<file path="src/rtl/cordic_vec_ctrl_if.sv">
// Handshake and data bundle for the CORDIC vectoring controller.
// master drives the input pair and out_ready; slave is the controller.
interface cordic_vec_ctrl_if #(
  parameter int DATA_LENGTH = 13,
  parameter int ITER_NUM    = 12
);
  logic                          in_valid;
  logic                          in_ready;
  logic signed [DATA_LENGTH-1:0] in_X;
  logic signed [DATA_LENGTH-1:0] in_Y;
  logic                          out_valid;
  logic                          out_ready;
  logic signed [DATA_LENGTH-1:0] out_X;
  logic signed [DATA_LENGTH-1:0] out_Y;
  logic [ITER_NUM-1:0]           out_signs;
  logic                          out_neg;
  logic                          busy;

  modport master (
    output in_valid, in_X, in_Y, out_ready,
    input  in_ready, out_valid, out_X, out_Y, out_signs, out_neg, busy
  );

  modport slave (
    input  in_valid, in_X, in_Y, out_ready,
    output in_ready, out_valid, out_X, out_Y, out_signs, out_neg, busy
  );
endinterface

</file>
<file path="src/rtl/cordic_vec_ctrl.sv">
// Iterative CORDIC vectoring controller, two micro-rotations per clock.
// Optional gain compensation stage is enabled with macro CORDIC_GAIN_COMP_EN.
module cordic_vec_ctrl #(
  parameter int DATA_LENGTH = 13,
  parameter int ITER_NUM    = 12,
  parameter int ITER_IDX    = 4
) (
  input  logic              clk,
  input  logic              rst_n,
  cordic_vec_ctrl_if.slave  bus
);

  localparam int W = DATA_LENGTH;

  typedef logic signed [W-1:0] data_t;
  typedef logic [ITER_IDX-1:0] idx_t;

  typedef enum logic [1:0] {
    ST_IDLE = 2'd0,
    ST_ITER = 2'd1,
    ST_COMP = 2'd2,
    ST_DONE = 2'd3
  } state_t;

  localparam idx_t K_LAST = idx_t'(ITER_NUM - 2);

  // One micro-rotation: returns {d_k, X', Y'}; sums wrap at W bits.
  function automatic logic [2*W:0] micro_rot(input data_t x, input data_t y, input idx_t k);
    data_t xs;
    data_t ys;
    logic  d;
    xs = x >>> k;
    ys = y >>> k;
    d  = y[W-1];
    if (d) begin
      return {d, data_t'(x - ys), data_t'(y + xs)};
    end else begin
      return {d, data_t'(x + ys), data_t'(y - xs)};
    end
  endfunction

`ifdef CORDIC_GAIN_COMP_EN
  // Multiply by ~0.6074 using truncated shift-add terms.
  function automatic data_t gain_comp(input data_t v);
    return data_t'((v >>> 4'd1) + (v >>> 4'd3) - (v >>> 4'd6) - (v >>> 4'd9));
  endfunction
`endif

  state_t              state_r, state_nxt_s;
  data_t               x_r, x_nxt_s;
  data_t               y_r, y_nxt_s;
  idx_t                k_r, k_nxt_s;
  logic [ITER_NUM-1:0] signs_r, signs_nxt_s;
  logic                neg_r, neg_nxt_s;

  logic                in_ready_r;
  logic                busy_r;
  logic                out_valid_r, out_valid_nxt_s;
  data_t               out_x_r, out_x_nxt_s;
  data_t               out_y_r, out_y_nxt_s;
  logic [ITER_NUM-1:0] out_signs_r, out_signs_nxt_s;
  logic                out_neg_r, out_neg_nxt_s;

  logic [2*W:0]        rot0_s;
  logic [2*W:0]        rot1_s;
  idx_t                k1_s;

  // Two chained stages: k and k+1, the second fed by the first.
  assign k1_s   = k_r + idx_t'(1);
  assign rot0_s = micro_rot(data_t'(x_r), data_t'(y_r), k_r);
  assign rot1_s = micro_rot(data_t'(rot0_s[2*W-1:W]), data_t'(rot0_s[W-1:0]), k1_s);

  // Next-state and datapath update for all FSM states.
  always_comb begin
    state_nxt_s     = state_r;
    x_nxt_s         = x_r;
    y_nxt_s         = y_r;
    k_nxt_s         = k_r;
    signs_nxt_s     = signs_r;
    neg_nxt_s       = neg_r;
    out_valid_nxt_s = out_valid_r;
    out_x_nxt_s     = out_x_r;
    out_y_nxt_s     = out_y_r;
    out_signs_nxt_s = out_signs_r;
    out_neg_nxt_s   = out_neg_r;

    case (state_r)
      ST_IDLE: begin
        if (bus.in_valid) begin
          // Left half-plane inputs are negated into the right half-plane.
          if (bus.in_X[W-1]) begin
            x_nxt_s   = data_t'(-bus.in_X);
            y_nxt_s   = data_t'(-bus.in_Y);
            neg_nxt_s = 1'b1;
          end else begin
            x_nxt_s   = bus.in_X;
            y_nxt_s   = bus.in_Y;
            neg_nxt_s = 1'b0;
          end
          signs_nxt_s = '0;
          k_nxt_s     = '0;
          state_nxt_s = ST_ITER;
        end else begin
          state_nxt_s = ST_IDLE;
        end
      end

      ST_ITER: begin
        x_nxt_s = data_t'(rot1_s[2*W-1:W]);
        y_nxt_s = data_t'(rot1_s[W-1:0]);
        for (int i = 0; i < ITER_NUM; i++) begin
          if (idx_t'(i) == k_r) begin
            signs_nxt_s[i] = rot0_s[2*W];
          end else if (idx_t'(i) == k1_s) begin
            signs_nxt_s[i] = rot1_s[2*W];
          end else begin
            signs_nxt_s[i] = signs_r[i];
          end
        end
        k_nxt_s = k_r + idx_t'(2);
        if (k_r == K_LAST) begin
`ifdef CORDIC_GAIN_COMP_EN
          state_nxt_s = ST_COMP;
`else
          state_nxt_s = ST_DONE;
`endif
        end else begin
          state_nxt_s = ST_ITER;
        end
      end

`ifdef CORDIC_GAIN_COMP_EN
      ST_COMP: begin
        x_nxt_s     = gain_comp(x_r);
        y_nxt_s     = gain_comp(y_r);
        state_nxt_s = ST_DONE;
      end
`endif

      ST_DONE: begin
        // First DONE cycle captures the result; afterwards wait for out_ready.
        if (!out_valid_r) begin
          out_valid_nxt_s = 1'b1;
          out_x_nxt_s     = x_r;
          out_y_nxt_s     = y_r;
          out_signs_nxt_s = signs_r;
          out_neg_nxt_s   = neg_r;
          state_nxt_s     = ST_DONE;
        end else if (bus.out_ready) begin
          out_valid_nxt_s = 1'b0;
          state_nxt_s     = ST_IDLE;
        end else begin
          out_valid_nxt_s = 1'b1;
          state_nxt_s     = ST_DONE;
        end
      end

      default: begin
        out_valid_nxt_s = 1'b0;
        state_nxt_s     = ST_IDLE;
      end
    endcase
  end

  // State, datapath and registered outputs; reset aborts any transaction.
  always_ff @(posedge clk or negedge rst_n) begin
    if (!rst_n) begin
      state_r     <= ST_IDLE;
      x_r         <= '0;
      y_r         <= '0;
      k_r         <= '0;
      signs_r     <= '0;
      neg_r       <= 1'b0;
      in_ready_r  <= 1'b1;
      busy_r      <= 1'b0;
      out_valid_r <= 1'b0;
      out_x_r     <= '0;
      out_y_r     <= '0;
      out_signs_r <= '0;
      out_neg_r   <= 1'b0;
    end else begin
      state_r     <= state_nxt_s;
      x_r         <= x_nxt_s;
      y_r         <= y_nxt_s;
      k_r         <= k_nxt_s;
      signs_r     <= signs_nxt_s;
      neg_r       <= neg_nxt_s;
      in_ready_r  <= (state_nxt_s == ST_IDLE);
      busy_r      <= (state_nxt_s != ST_IDLE);
      out_valid_r <= out_valid_nxt_s;
      out_x_r     <= out_x_nxt_s;
      out_y_r     <= out_y_nxt_s;
      out_signs_r <= out_signs_nxt_s;
      out_neg_r   <= out_neg_nxt_s;
    end
  end

  assign bus.in_ready  = in_ready_r;
  assign bus.busy      = busy_r;
  assign bus.out_valid = out_valid_r;
  assign bus.out_X     = out_x_r;
  assign bus.out_Y     = out_y_r;
  assign bus.out_signs = out_signs_r;
  assign bus.out_neg   = out_neg_r;

endmodule
</file>
<file path="src/flat_wrapper.sv">
// flat-port wrapper written by rule: the top's interface ports become plain ports
module cordic_vec_ctrl_flat 
#(
  parameter int DATA_LENGTH = 13,
  parameter int ITER_NUM    = 12,
  parameter int ITER_IDX    = 4
)
  (clk, rst_n, bus_in_valid, bus_in_X, bus_in_Y, bus_out_ready, bus_in_ready, bus_out_valid, bus_out_X, bus_out_Y, bus_out_signs, bus_out_neg, bus_busy);
  cordic_vec_ctrl_if #(.DATA_LENGTH(DATA_LENGTH), .ITER_NUM(ITER_NUM)) bus_i ();
  input  logic clk;
  input  logic rst_n;
  input wire logic [$bits(bus_i.in_valid)-1:0] bus_in_valid;
  input wire logic [$bits(bus_i.in_X)-1:0] bus_in_X;
  input wire logic [$bits(bus_i.in_Y)-1:0] bus_in_Y;
  input wire logic [$bits(bus_i.out_ready)-1:0] bus_out_ready;
  output wire logic [$bits(bus_i.in_ready)-1:0] bus_in_ready;
  output wire logic [$bits(bus_i.out_valid)-1:0] bus_out_valid;
  output wire logic [$bits(bus_i.out_X)-1:0] bus_out_X;
  output wire logic [$bits(bus_i.out_Y)-1:0] bus_out_Y;
  output wire logic [$bits(bus_i.out_signs)-1:0] bus_out_signs;
  output wire logic [$bits(bus_i.out_neg)-1:0] bus_out_neg;
  output wire logic [$bits(bus_i.busy)-1:0] bus_busy;
  assign bus_i.in_valid = bus_in_valid;
  assign bus_i.in_X = bus_in_X;
  assign bus_i.in_Y = bus_in_Y;
  assign bus_i.out_ready = bus_out_ready;
  assign bus_in_ready = bus_i.in_ready;
  assign bus_out_valid = bus_i.out_valid;
  assign bus_out_X = bus_i.out_X;
  assign bus_out_Y = bus_i.out_Y;
  assign bus_out_signs = bus_i.out_signs;
  assign bus_out_neg = bus_i.out_neg;
  assign bus_busy = bus_i.busy;
  cordic_vec_ctrl #(.DATA_LENGTH(DATA_LENGTH), .ITER_NUM(ITER_NUM), .ITER_IDX(ITER_IDX)) u_core (.clk(clk), .rst_n(rst_n), .bus(bus_i));
endmodule
</file>
<file path="config.mk">
export PLATFORM = asap7
export DESIGN_NAME = cordic_vec_ctrl_flat
export DESIGN_NICKNAME = d
export VERILOG_FILES = /design/src/rtl/cordic_vec_ctrl_if.sv /design/src/rtl/cordic_vec_ctrl.sv /design/src/flat_wrapper.sv
export SDC_FILE = /design/constraint.sdc
export NUM_CORES = 1
export LEC_CHECK = 0
export BUFFER_PORTS_ARGS = -buffer_cell BUFx2_ASAP7_75t_R
export CAP_MARGIN = 20
export CELL_PAD_IN_SITES_DETAIL_PLACEMENT = 0
export CELL_PAD_IN_SITES_GLOBAL_PLACEMENT = 1
export CORE_ASPECT_RATIO = 0.75
export CORE_UTILIZATION = 40
export CORNER = BC
export DETAILED_ROUTE_END_ITERATION = 12
export HOLD_SLACK_MARGIN = 8.0
export PLACE_DENSITY_LB_ADDON = 0.1
export SYNTH_ARGS = -nofsm -noshare
export SYNTH_HDL_FRONTEND = slang
export SYNTH_SLANG_ARGS = --single-unit
</file>
<file path="constraint.sdc">
# times in ps, capacitances in fF
create_clock -name clk -period 850 [get_ports clk]
set_input_delay 0 -clock clk [delete_from_list [all_inputs] [get_ports clk]]
set_output_delay 0 -clock clk [all_outputs]
set_load 1 [all_outputs]
</file>
==> After elaboration in Yosys (flattened, before gate mapping) <==
Cells that the tools add are included.
{ "word_totals": {"register_bits": 87, "latch_bits": 0, "mem_bits_rw": 0, "mem_bits_ro": 0, "in_bits": 30, "output_inout_bits": 42, "word_cells": 146, "memories": 0} }
{ "classes": {"n_addsub": 12, "multipliers": 0, "div": 0, "magnitude_cmp": 0, "eq_ne": 38, "shift": 4, "mux": 45, "bitwise_logic": 1, "reduce_logical": 22} }
{ "op_table": {"columns": ["operator", "count"], "rows": [
  ["27-bit 2-to-1 mux", 2],
  ["13-bit adder", 4],
  ["13-bit 2-to-1 mux", 4],
  ["13-bit one-hot mux with 2 select lines", 2],
  ["13-bit by 4-bit >>> shifter with 13-bit output", 4],
  ["13-bit subtractor", 4],
  ["3-bit by 1-bit != test with 1-bit output, second input constant", 12],
  ["3-bit AND reduction", 12],
  ["3-bit by 4-bit equality test with 1-bit output, first input constant", 8],
  ["4-bit equality test, first input constant", 8],
  ["1-bit 2-to-1 mux", 28],
  ["13-bit negator", 2],
  ["12-bit one-hot mux with 2 select lines", 1],
  ["2-bit by 4-bit equality test with 1-bit output, first input constant", 4],
  ["12-bit 2-to-1 mux", 1],
  ["1-bit by 4-bit equality test with 1-bit output, first input constant", 2],
  ["4-bit logical NOT", 2],
  ["4-bit one-hot mux with 2 select lines", 1],
  ["2-bit 2-to-1 mux", 3],
  ["2-bit one-hot mux with 3 select lines", 1],
  ["2-bit AND reduction", 3],
  ["4-bit by 1-bit adder with 4-bit output, second input constant", 1],
  ["4-bit by 2-bit adder with 4-bit output, second input constant", 1],
  ["4-bit equality test, second input constant", 1],
  ["9 further kinds", 11]
]} }

==> Longest topological paths before layout <==
Gate-level depths: netlist (run 1).
{ "depth": {"word_depth": 9, "depth_mapped": 36, "mapped_depth_nobuf": 31} }

==> Worst setup path before layout (run 1) <==
No wires, ideal clock.
{ "synth_timing": {"path_kind": "flip-flop to flip-flop", "startpoint": "reg u_core.k_r[1]", "endpoint": "reg u_core.x_r[11]", "setup_ps": 5.7, "arrival_ps": 801.7, "required_ps": 844.3, "path_slack_ps": 42.7, "path_stages_with_launch": 37, "path_buffers": 6, "period_less_slack_ps": 807.3, "cell_sequence": "DFFASRHQNx1 -> BUFx12f -> BUFx12f -> NAND2x1 -> OA21x2 -> AO21x1 -> AO221x1 -> BUFx3 -> AND2x2 -> XNOR2x2 -> FAx1 -> OR2x2 -> AND3x1 -> AND3x1 -> NOR3x1 -> MAJx2 -> AND5x1 -> OR3x1 -> AOI211x1 -> XNOR2x2 -> BUFx4f -> BUFx2 -> BUFx2 -> AND3x1 -> XOR2x2 -> FAx1 -> INVx1 -> FAx1 -> OA211x2 -> AO21x1 -> OR3x1 -> AO21x1 -> MAJx2 -> AO221x1 -> OA211x2 -> OA211x2 -> OR3x1"} }
{ "synth_via": {"elab_chain_cells": 7, "word_cells_on_any_way": 13, "cone_classes": "add/sub: 7; shift: 3; mux: 3"} }
{ "synth_lines": {"columns": ["element", "line_no", "rtl"], "rows": [
  ["from (decl)", "cordic_vec_ctrl.sv:52", "idx_t k_r, k_nxt_s;"],
  ["from (signal assigned)", "cordic_vec_ctrl.sv:185", "k_r <= k_nxt_s;"],
  ["13-bit by 4-bit >>> shifter with 13-bit output", "cordic_vec_ctrl.sv:32", "xs = x >>> k;"],
  ["13-bit subtractor or 13-bit adder (tied branches)", "cordic_vec_ctrl.sv:38, cordic_vec_ctrl.sv:36", null],
  ["27-bit 2-to-1 mux", "cordic_vec_ctrl.sv:35", "if (d) begin"],
  ["13-bit by 4-bit >>> shifter with 13-bit output", "cordic_vec_ctrl.sv:33", "ys = y >>> k;"],
  ["13-bit adder or 13-bit subtractor (tied branches)", "cordic_vec_ctrl.sv:38, cordic_vec_ctrl.sv:36", null],
  ["27-bit 2-to-1 mux (*)", "cordic_vec_ctrl.sv:35", null],
  ["13-bit one-hot mux with 2 select lines (*)", "cordic_vec_ctrl.sv:87", "case (state_r)"],
  ["to (signal assigned)", "cordic_vec_ctrl.sv:183", "x_r <= x_nxt_s;"],
  ["to (decl)", "cordic_vec_ctrl.sv:50", "data_t x_r, x_nxt_s;"]
]} }
Mark *: on every way between the ends. The rest lies on a longest branch, timed or not.
A chain may end at the register's enable or synchronous reset.

==> Worst setup path after layout (run 1) <==
{ "layout_timing": {"startpoint": "reg u_core.k_r[1]", "endpoint": "reg u_core.y_r[12]"} }
{ "layout_via": {"elab_chain_cells": 7, "word_cells_on_any_way": 13, "cone_classes": "add/sub: 7; shift: 3; mux: 3"} }
{ "layout_lines": {"columns": ["element", "line_no", "rtl"], "rows": [
  ["13-bit by 4-bit >>> shifter with 13-bit output", "cordic_vec_ctrl.sv:33", null],
  ["13-bit adder or 13-bit subtractor (tied branches)", "cordic_vec_ctrl.sv:38, cordic_vec_ctrl.sv:36", null],
  ["27-bit 2-to-1 mux", "cordic_vec_ctrl.sv:35", null],
  ["13-bit by 4-bit >>> shifter with 13-bit output", "cordic_vec_ctrl.sv:32", null],
  ["13-bit subtractor or 13-bit adder (tied branches)", "cordic_vec_ctrl.sv:38, cordic_vec_ctrl.sv:36", null],
  ["27-bit 2-to-1 mux (*)", "cordic_vec_ctrl.sv:35", null],
  ["13-bit one-hot mux with 2 select lines (*)", "cordic_vec_ctrl.sv:87", null],
  ["to (signal assigned)", "cordic_vec_ctrl.sv:184", "y_r <= y_nxt_s;"],
  ["to (decl)", "cordic_vec_ctrl.sv:51", "data_t y_r, y_nxt_s;"]
]} }
Marks and branches as above.

==> flow_metrics.env, run 1 <==
export IMPL_outcome="finished, final reports clean"
export IMPL_die_h_um=20.11
export IMPL_antenna_left=0
export IMPL_ctsLongestPathBuffers=2
export IMPL_ys_types=54
export IMPL_synth_comb_area_leader="compound AO/OA/AOI/OAI gates"
export IMPL_ys_ff_latch=85
export IMPL_critPathKind="reg2reg"
export IMPL_wire_per_inst_um=3.289
export IMPL_finalCritPeriodShare_pct=97.56
export IMPL_synthesis_area_um2=174.9
export IMPL_synthAdderAreaFrac_pct=2.668
export IMPL_synth_simple_area_share_pct=26.20
export IMPL_rsz0062_at_grt="false"
export IMPL_drc_errors=0
export IMPL_fp_dieArea_um2=525.7
export IMPL_clk_pin_slew_ps=15
export IMPL_fin_skew_ps=4.174
export IMPL_setup_viol=0
export IMPL_ios=72
export IMPL_gp_congestion=0.6597
export IMPL_htreeDepth=3
export IMPL_critPathCaptureType="flip-flop"
export IMPL_cts_sinks=85
export IMPL_hpwlAfterDp_mm=4.366
export IMPL_worst_pin_slew_ps=227.2
export IMPL_synth_xor_area_share_pct=11.43
export IMPL_drt_iter0_markers=404
export IMPL_hold_viol=0
export IMPL_reg2regPathDepth=29
export IMPL_antenna_cells=0
export IMPL_post_cts_resized=0
export IMPL_grt_first_pass_wirelength_mm=7.941
export IMPL_slowest_stage="DFFASRHQNx1"
export IMPL_hp_class="in2async"
export IMPL_coreArea_um2=429.2
export IMPL_routed_wl_mm=5.627
export IMPL_vias=15270
export IMPL_synth_compound_area_share_pct=33.28
export IMPL_grt_start_max_net_pins=63
export IMPL_gr_total_overflow=0
export IMPL_critPathLaunchType="flip-flop"
export IMPL_nNetsFinal=1614
export IMPL_tns_ps=0
export IMPL_insertion_delay_ps=45
export IMPL_drv_slew=0
export IMPL_syn_avg_cell_area_um2=0.1242
export IMPL_ys_seq_area_share_pct=18.43
export IMPL_synth_async_sr_flop_share_pct=100.0
export IMPL_mostFrequentLayoutCells="BUFx2, NAND2x1, AO21x1, INVx1, OA21x2"
export IMPL_port_buffers=71
export IMPL_rows=66
export IMPL_drv_cap=0
export IMPL_via_per_inst=8.926
export IMPL_synth_top_flop_cell="DFFASRHQNx1"
export IMPL_synth_cells=1408
export IMPL_ys_warn_count=1
export IMPL_cts_tree="done"
export IMPL_area_delta_synth_final_pct=8.796
export IMPL_fp_dieW_um=26.14
export IMPL_initial_core_util_pct=40.75
export IMPL_min_period_ps=829.2
export IMPL_worst_ep_arrival_time_ps=860
export IMPL_grt_pass1_vias=12570
export IMPL_worstPathRequired_ps=881
export IMPL_max_slew_margin_pct=29.00
export IMPL_root_buffer="BUFx8"
export IMPL_cp_max_fo=16
export IMPL_track_usage_pct=12.52
export IMPL_detailedRoute_firstPassIterationCount=5
export IMPL_layout_commonest_cell="BUFx2"
export IMPL_layout_drive_gt1_share_pct=39.90
export IMPL_fmax_ghz=1.206
export IMPL_critPathMaxStageDelay_ps=72
export IMPL_cts_made_buffers=9
what timing repair did:
action                     CTS  global route
hold buffers                52             0
hold endpoints to repair    53             0
setup endpoints to repair    0             1
setup buffers                0             4
final cells by class:
class | count | area (um^2)
sequential | 85 | 32.22
clock inverter | 7 | 1.633
timing repair buffer | 177 | 13.98
inverter | 103 | 4.578
clock buffer | 9 | 1.575
multi-input combinational | 1113 | 128.7
tap | 132 | 3.849
fill | 2301 | 238.9
tie | 85 | 3.718
worst max-delay path: cells and delay by family (launching register included):
| family | cells | cell delay [ps] |
|---|---|---|
| buffers and inverters | 3 | 68 |
| adder cells (fa/ha/maj) | 4 | 118 |
| flip-flops | 1 | 72 |
| AND/OR/NAND/NOR | 7 | 187 |
| XOR/XNOR | 2 | 57 |
| AO/OA/AOI/OAI | 13 | 301 |
logic make-up (layout without fill, tap and decap cells):
group / Yosys count / after routing
simple gates: 488 / 488
compound gates: 471 / 471
buf+inv: 209 / 296
xor+xnor: 124 / 124
flops: 85 / 85
fa+ha+maj: 30 / 30
other cells: 1 / 85
through the flow:
stage	instance area (um^2)	std cells	hold slack [ps]	util (%)	worst slack, ps
2_1_floorplan	178.5	1492	-25.79	-	42.67
3_3_place_gp	182.8	1639	16.42	42.60	41.20
3_5_place_dp	182.8	1639	16.52	42.60	29.71
4_1_cts	189.8	1707	8.074	44.24	27.83
5_1_grt	190.3	1711	9.466	44.33	0.5482
6_report	190.3	1711	8.226	44.33	20.76
flip-flops by register name (all words and copies together), names as in the netlist:
signal                flops
u_core.bus.out_X         13
u_core.bus.out_Y         13
u_core.x_r               13
u_core.y_r               13
u_core.bus.out_signs     12
u_core.signs_r           12
u_core.k_r                3
u_core.state_r            2
u_core.bus.in_ready       1
u_core.bus.out_neg        1
u_core.bus.out_valid      1
u_core.neg_r              1
final timing paths:
path / start / endpoint / slack (ps)
min in group clk: bus_in_X[9] / u_core.x_r[9] / 10
max in group asynchronous: rst_n / u_core.bus.out_Y[4] / 769
worst min-delay path: rst_n / u_core.bus.out_signs[2] / 8
worst max register to register: u_core.k_r[1] / u_core.y_r[12] / 21
worst min register to register: u_core.bus.out_valid / u_core.bus.out_valid / 40
worst max-delay path: u_core.k_r[1] / u_core.y_r[12] / 21
layer usage:
| layer | vias up | part of all wire, % | GRT usage (%) | wire (um) |
|---|---|---|---|---|
| M1 | 5340 | - | - | - |
| M2 | 8653 | 41 | 32.85 | 2327 |
| M3 | 1152 | 45 | 22.89 | 2527 |
| M4 | 121 | 12 | 3.757 | 660 |
| M5 | 4 | 2.0 | 1.783 | 110 |
| M6 | 2 | 0 | 0 | 0 |
| M7 | - | 0 | 0 | 0 |
synth_stat cells, types with 16 or more instances:
library cell | number | area [um^2]
INVx1 | 99 | 4.330
MAJx2 | 20 | 2.624
OA211x2 | 40 | 4.666
BUFx2 | 77 | 5.613
AND2x2 | 68 | 5.949
AOI21x1 | 25 | 2.916
AND4x1 | 25 | 2.552
AOI221x1 | 17 | 3.470
AO32x1 | 26 | 3.033
AND3x1 | 61 | 5.336
XOR2x2 | 25 | 4.010
OR3x1 | 65 | 5.686
XNOR2x2 | 92 | 14.75
OR4x1 | 23 | 2.347
AOI211x1 | 16 | 2.799
BUFx3 | 16 | 1.400
OAI21x1 | 34 | 3.966
NOR2x1 | 41 | 3.587
OA21x2 | 96 | 9.798
OR2x2 | 33 | 2.887
AO221x1 | 31 | 4.520
NAND2x1 | 122 | 10.67
DFFASRHQNx1 | 85 | 32.22
AO21x1 | 111 | 9.710
Power of run 1 is not shown: default switching activity piles up to over one toggle a cycle in this logic, so the estimate is an artifact.
==> inputs of run 2 (changes only) <==
--- a/config.mk
+++ b/config.mk
@@ -5,7 +5,7 @@
 export SDC_FILE = /design/constraint.sdc
 export NUM_CORES = 1
 export LEC_CHECK = 0
-export BUFFER_PORTS_ARGS = -buffer_cell BUFx2_ASAP7_75t_R
+export BUFFER_PORTS_ARGS = -buffer_cell BUFx4_ASAP7_75t_R
 export CAP_MARGIN = 20
 export CELL_PAD_IN_SITES_DETAIL_PLACEMENT = 0
 export CELL_PAD_IN_SITES_GLOBAL_PLACEMENT = 1
==> run 2 against run 1 <==
Effect of this change: first-iteration DRC count grew 27%; count of clock-buffer cells in the layout grew 1; wire length grew 0.34%; register-to-register slack lost 4 ps; sequential cell count is the same; worst setup slack lost 4.1 ps; die area is the same.
==> flow_metrics.env, run 2 (synthesis gave the netlist of run 1 again) <==
export IMPL_gp_congestion=0.6663
export IMPL_root_buffer="BUFx8"
export IMPL_track_usage_pct=12.61
export IMPL_utilization_pct=44.54
export IMPL_area_delta_synth_final_pct=9.321
export IMPL_antenna_cells=0
export IMPL_ios=72
export IMPL_worst_ep_arrival_time_ps=864
export IMPL_fin_area_um2=191.2
export IMPL_initial_core_util_pct=40.75
export IMPL_nNetsFinal=1598
export IMPL_placed_area_um2=184.4
export IMPL_cts_sinks=85
export IMPL_grt_start_max_net_pins=64
export IMPL_cts_tree="done"
export IMPL_layout_drive_gt1_share_pct=39.28
export IMPL_hold_viol=0
export IMPL_insertion_delay_ps=45
export IMPL_reg2regPathDepth=30
export IMPL_grt_pass1_vias=12650
export IMPL_post_cts_resized=0
export IMPL_min_period_ps=833.4
export IMPL_via_per_inst=8.934
export IMPL_ctsLongestPathBuffers=2
export IMPL_drv_cap=0
export IMPL_grt_first_pass_wirelength_mm=8.007
export IMPL_finalCritPeriodShare_pct=98.04
export IMPL_r2r_slack_ps=17
export IMPL_wire_per_inst_um=3.331
export IMPL_drv_slew=0
export IMPL_crit_start="u_core.k_r[2]"
export IMPL_path_common_cell="OA211x2"
export IMPL_rows=66
export IMPL_fin_skew_ps=3.754
export IMPL_fillerInstances=2296
export IMPL_hpwlAfterDp_mm=4.357
export IMPL_coreArea_um2=429.2
export IMPL_die_h_um=20.11
export IMPL_rsz0062_at_grt="false"
export IMPL_critPathMaxStageDelay_ps=72
export IMPL_cts_made_buffers=9
export IMPL_antenna_left=0
export IMPL_r2r_start="u_core.k_r[2]"
export IMPL_critPathKind="reg2reg"
export IMPL_drt_iter0_markers=514
export IMPL_vias=15140
export IMPL_gr_total_overflow=0
export IMPL_r2r_end="u_core.y_r[12]"
export IMPL_setup_viol=0
export IMPL_outcome="finished, final reports clean"
export IMPL_port_buffers=71
export IMPL_critPathLaunchType="flip-flop"
export IMPL_critPathCapture="u_core.y_r[12]"
export IMPL_routed_wl_mm=5.646
export IMPL_layout_commonest_cell="NAND2x1"
export IMPL_slowest_stage="DFFASRHQNx1"
export IMPL_tns_ps=0
export IMPL_max_slew_margin_pct=35.19
export IMPL_cp_max_fo=19
export IMPL_mostFrequentLayoutCells="NAND2x1, AO21x1, INVx1, OA21x2, XNOR2x2"
export IMPL_drc_errors=0
export IMPL_fmax_ghz=1.200
export IMPL_fp_dieArea_um2=525.7
export IMPL_critPathCaptureType="flip-flop"
export IMPL_worstPathRequired_ps=881
export IMPL_fp_dieW_um=26.14
export IMPL_worst_pin_slew_ps=207.4
export IMPL_htreeDepth=3
export IMPL_clk_pin_slew_ps=16
export IMPL_detailedRoute_firstPassIterationCount=4
export IMPL_hold_start="bus_in_X[5]"
export IMPL_hp_class="in2reg"
-- run 2: cell types whose count changed in the layout (fill, tap and decap cells not counted) --
| cell | before | now |
|---|---|---|
| BUFx12 | 0 | 1 |
| BUFx2 | 123 | 44 |
| BUFx3 | 49 | 41 |
| BUFx4 | 0 | 71 |
| CKINVDCx5p33 | 0 | 1 |
| CKINVDCx8 | 2 | 1 |
| INVx5 | 2 | 1 |
-- run 2: worst max-delay path, delay by kind of cell (launching register included) --
family	cells	cell delay, ps
compound gates	13	298
simple gates	9	227
fa+ha+maj	4	118
flops	1	72
xor+xnor	2	48
buf+inv	2	44
-- run 2: how the worst min path moves through the flow --
stage | to | cells past startpoint | slack [ps]
6_report | u_core.x_r[5] | 4 | 10
5_1_grt | u_core.x_r[5] | 4 | 9
4_1_cts | u_core.x_r[8] | 5 | 8
3_5_place_dp | u_core.bus.out_signs[3] | 1 | 30
3_3_place_gp | u_core.bus.out_signs[0] | 1 | 31
2_1_floorplan | u_core.bus.in_ready | 0 | -26
-- run 2: repair_timing --
item / CTS / global route
endpoints found under the setup margin: 0 / 2
hold endpoints to repair: 112 / 1
setup buffers: 0 / 2
hold buffers: 43 / 1
-- run 2: metrics by stage --
| step | cells | worst slack [ps] | hold slack, ps |
|---|---|---|---|
| 4_1_cts | 1692 | 21.03 | 8.300 |
| 5_1_grt | 1695 | 2.567 | 8.918 |
| 3_3_place_gp | 1633 | 33.08 | 31.18 |
| 6_report | 1695 | 16.64 | 9.884 |
| 2_1_floorplan | 1492 | 42.67 | -25.79 |
| 3_5_place_dp | 1633 | 23.07 | 30.35 |
-- run 2: area by class of cell --
type | count | area (um^2) | area share (%)
Clock buffer | 10 | 1.808 | 0.9457
Clock inverter | 6 | 1.531 | 0.8008
Inverter | 103 | 4.578 | 2.395
Multi-Input combinational cell | 1113 | 128.7 | 67.32
Sequential cell | 85 | 32.22 | 16.85
Tap cell | 132 | 3.849 | 2.013
Tie cell | 85 | 3.718 | 1.945
Timing Repair Buffer | 161 | 14.77 | 7.726
-- run 2: layer usage --
layer | wire length [um] | share of wire, % | vias up | GRT usage (%)
M7 | 0 | 0 | - | 0
M6 | 0 | 0 | 0 | 0
M5 | 117 | 2.1 | 0 | 1.944
M4 | 699 | 12 | 109 | 4.090
M3 | 2484 | 44 | 1150 | 22.57
M2 | 2345 | 42 | 8578 | 33.24
M1 | - | - | 5306 | -
Power of run 2 is left out for the same reason.
==> inputs of run 3 (changes only) <==
--- a/config.mk
+++ b/config.mk
@@ -14,7 +14,7 @@
 export CORNER = BC
 export DETAILED_ROUTE_END_ITERATION = 12
 export HOLD_SLACK_MARGIN = 8.0
-export PLACE_DENSITY_LB_ADDON = 0.1
+export PLACE_DENSITY = 0.72
 export SYNTH_ARGS = -nofsm -noshare
 export SYNTH_HDL_FRONTEND = slang
 export SYNTH_SLANG_ARGS = --single-unit
==> run 3 against run 2 <==
Effect of this change: wire length shrank 3.0%; sequential share of layout area hardly changed; critical path depth unchanged; global-route usage is 0.32 points lower; count of clock-buffer cells in the layout is 1 lower; via count grew 1.4%; non-clock buffer count decreased by 6; first-iteration DRC count fell by 11%; cell area down 0.23%; register-to-register slack better by 9 ps; critical path type unchanged; cell count fell by 0.35%.
==> flow_metrics.env, run 3 (synthesis gave the netlist of run 1 again) <==
export IMPL_gp_congestion=0.6496
export IMPL_layout_drive_gt1_share_pct=39.05
export IMPL_hold_end="u_core.x_r[6]"
export IMPL_antenna_left=0
export IMPL_min_path_cells=5
export IMPL_r2r_end="u_core.x_r[11]"
export IMPL_outcome="finished, final reports clean"
export IMPL_drv_cap=0
export IMPL_clk_pin_slew_ps=16
export IMPL_critPathCaptureType="flip-flop"
export IMPL_coreArea_um2=429.2
export IMPL_fp_dieW_um=26.14
export IMPL_mostFrequentLayoutCells="NAND2x1, AO21x1, INVx1, OA21x2, XNOR2x2"
export IMPL_cp_max_fo=34
export IMPL_slowest_stage="DFFASRHQNx1"
export IMPL_insertion_delay_ps=46
export IMPL_critPathMaxStageDelay_ps=55
export IMPL_multi_input_area_um2=128.7
export IMPL_fin_skew_ps=4.575
export IMPL_path_common_cell="OA211x2"
export IMPL_die_h_um=20.11
export IMPL_hp_class="in2reg"
export IMPL_cts_tree="done"
export IMPL_grt_pass1_vias=12520
export IMPL_crit_cells=30
export IMPL_area_delta_synth_final_pct=9.071
export IMPL_reg2regPathDepth=30
export IMPL_cts_sinks=85
export IMPL_rows=66
export IMPL_cts_made_buffers=9
export IMPL_routed_wl_mm=5.476
export IMPL_hold_viol=0
export IMPL_critPathKind="reg2reg"
export IMPL_ctsLongestPathBuffers=2
export IMPL_crit_family="compound AO/OA/AOI/OAI gates"
export IMPL_root_buffer="BUFx8"
export IMPL_nNetsFinal=1592
export IMPL_drc_errors=0
export IMPL_grt_first_pass_wirelength_mm=7.883
export IMPL_min_period_ps=823.9
export IMPL_layout_commonest_cell="NAND2x1"
export IMPL_detailedRoute_firstPassIterationCount=5
export IMPL_max_slew_margin_pct=38.47
export IMPL_grt_start_max_net_pins=51
export IMPL_gr_usage_m3_pct=21.30
export IMPL_grt_m4_usage_pct=5.473
export IMPL_drv_slew=0
export IMPL_setup_viol=0
export IMPL_busiest_layer="M2"
export IMPL_regArea_um2=32.22
export IMPL_initial_core_util_pct=40.75
export IMPL_gr_total_overflow=0
export IMPL_via_per_inst=9.088
export IMPL_antenna_cells=0
export IMPL_wire_per_inst_um=3.242
export IMPL_r2r_slack_ps=26
export IMPL_drt_iter0_markers=457
export IMPL_critPathLaunchType="flip-flop"
export IMPL_vias=15350
export IMPL_r2r_start="u_core.k_r[2]"
export IMPL_hold_start="bus_in_X[6]"
export IMPL_rsz0062_at_grt="false"
export IMPL_tns_ps=0
export IMPL_fillerInstances=2204
export IMPL_hpwlAfterDp_mm=4.248
export IMPL_port_buffers=71
export IMPL_worst_pin_slew_ps=196.9
export IMPL_htreeDepth=3
export IMPL_fmax_ghz=1.214
export IMPL_track_usage_pct=12.29
export IMPL_ios=72
export IMPL_fp_dieArea_um2=525.7
export IMPL_finalCritPeriodShare_pct=96.93
export IMPL_crit_buf_inv=1
export IMPL_grtUsagem2_pct=32.17
export IMPL_worst_ep_arrival_time_ps=866
export IMPL_worstPathRequired_ps=892
==> run 3: per-stage QoR <==
step	hold WS, ps	std cells	cell area (um^2)	setup slack [ps]	utilization [%]
final	9.319	1689	190.7	26.13	44.44
after global routing	8.208	1689	190.7	5.794	44.44
after CTS	8.013	1686	190.4	28.27	44.37
after detailed placement	37.08	1631	184.1	31.53	42.90
after global placement	35.59	1631	184.1	43.03	42.90
after floorplan	-25.79	1492	178.5	42.67	-
==> run 3: worst reg2reg max path, delay by kind of cell, from the launching register on <==
kind,cells,stage delay [ps]
AND/OR/NAND/NOR,10,213
adder cells (fa/ha/maj),4,99
flip-flops,1,55
buffers and inverters,1,31
AO/OA/AOI/OAI,12,338
XOR/XNOR,3,86
==> run 3: final cells by class <==
class / instances / area share (%)
clock buffer: 9 / 0.8256
clock inverter: 7 / 1.001
inverter: 103 / 2.400
multi-input combinational: 1113 / 67.47
sequential: 85 / 16.89
tap: 132 / 2.018
tie: 85 / 1.949
timing repair buffer: 155 / 7.438
==> run 3: worst max-delay path by stage <==
stage	from	end	slack, ps
after detailed placement	u_core.k_r[1]	u_core.y_r[12]	32
after CTS	u_core.k_r[1]	u_core.y_r[12]	28
after global routing	u_core.k_r[2]	u_core.x_r[11]	6
final	u_core.k_r[2]	u_core.x_r[11]	26
after floorplan	u_core.k_r[1]	u_core.x_r[11]	43
after global placement	u_core.k_r[1]	u_core.y_r[12]	43
==> run 3: metal layers <==
metal  part of all wire (%)  wire length (um)  vias up
M1                        -                 -     5296
M2                       40              2171     8621
M3                       43              2351     1318
M4                       16               859      111
M5                      1.5                81        4
M6                     0.22                12        0
M7                        0                 0        -
==> run 3: what timing repair did <==
| item | CTS | global route |
|---|---|---|
| setup endpoints to repair | 0 | 1 |
| setup buffers | 0 | 2 |
| gates resized for setup | 0 | 0 |
| hold buffers | 39 | 1 |
| hold endpoints to repair | 109 | 1 |
Power of run 3 is left out for the same reason.
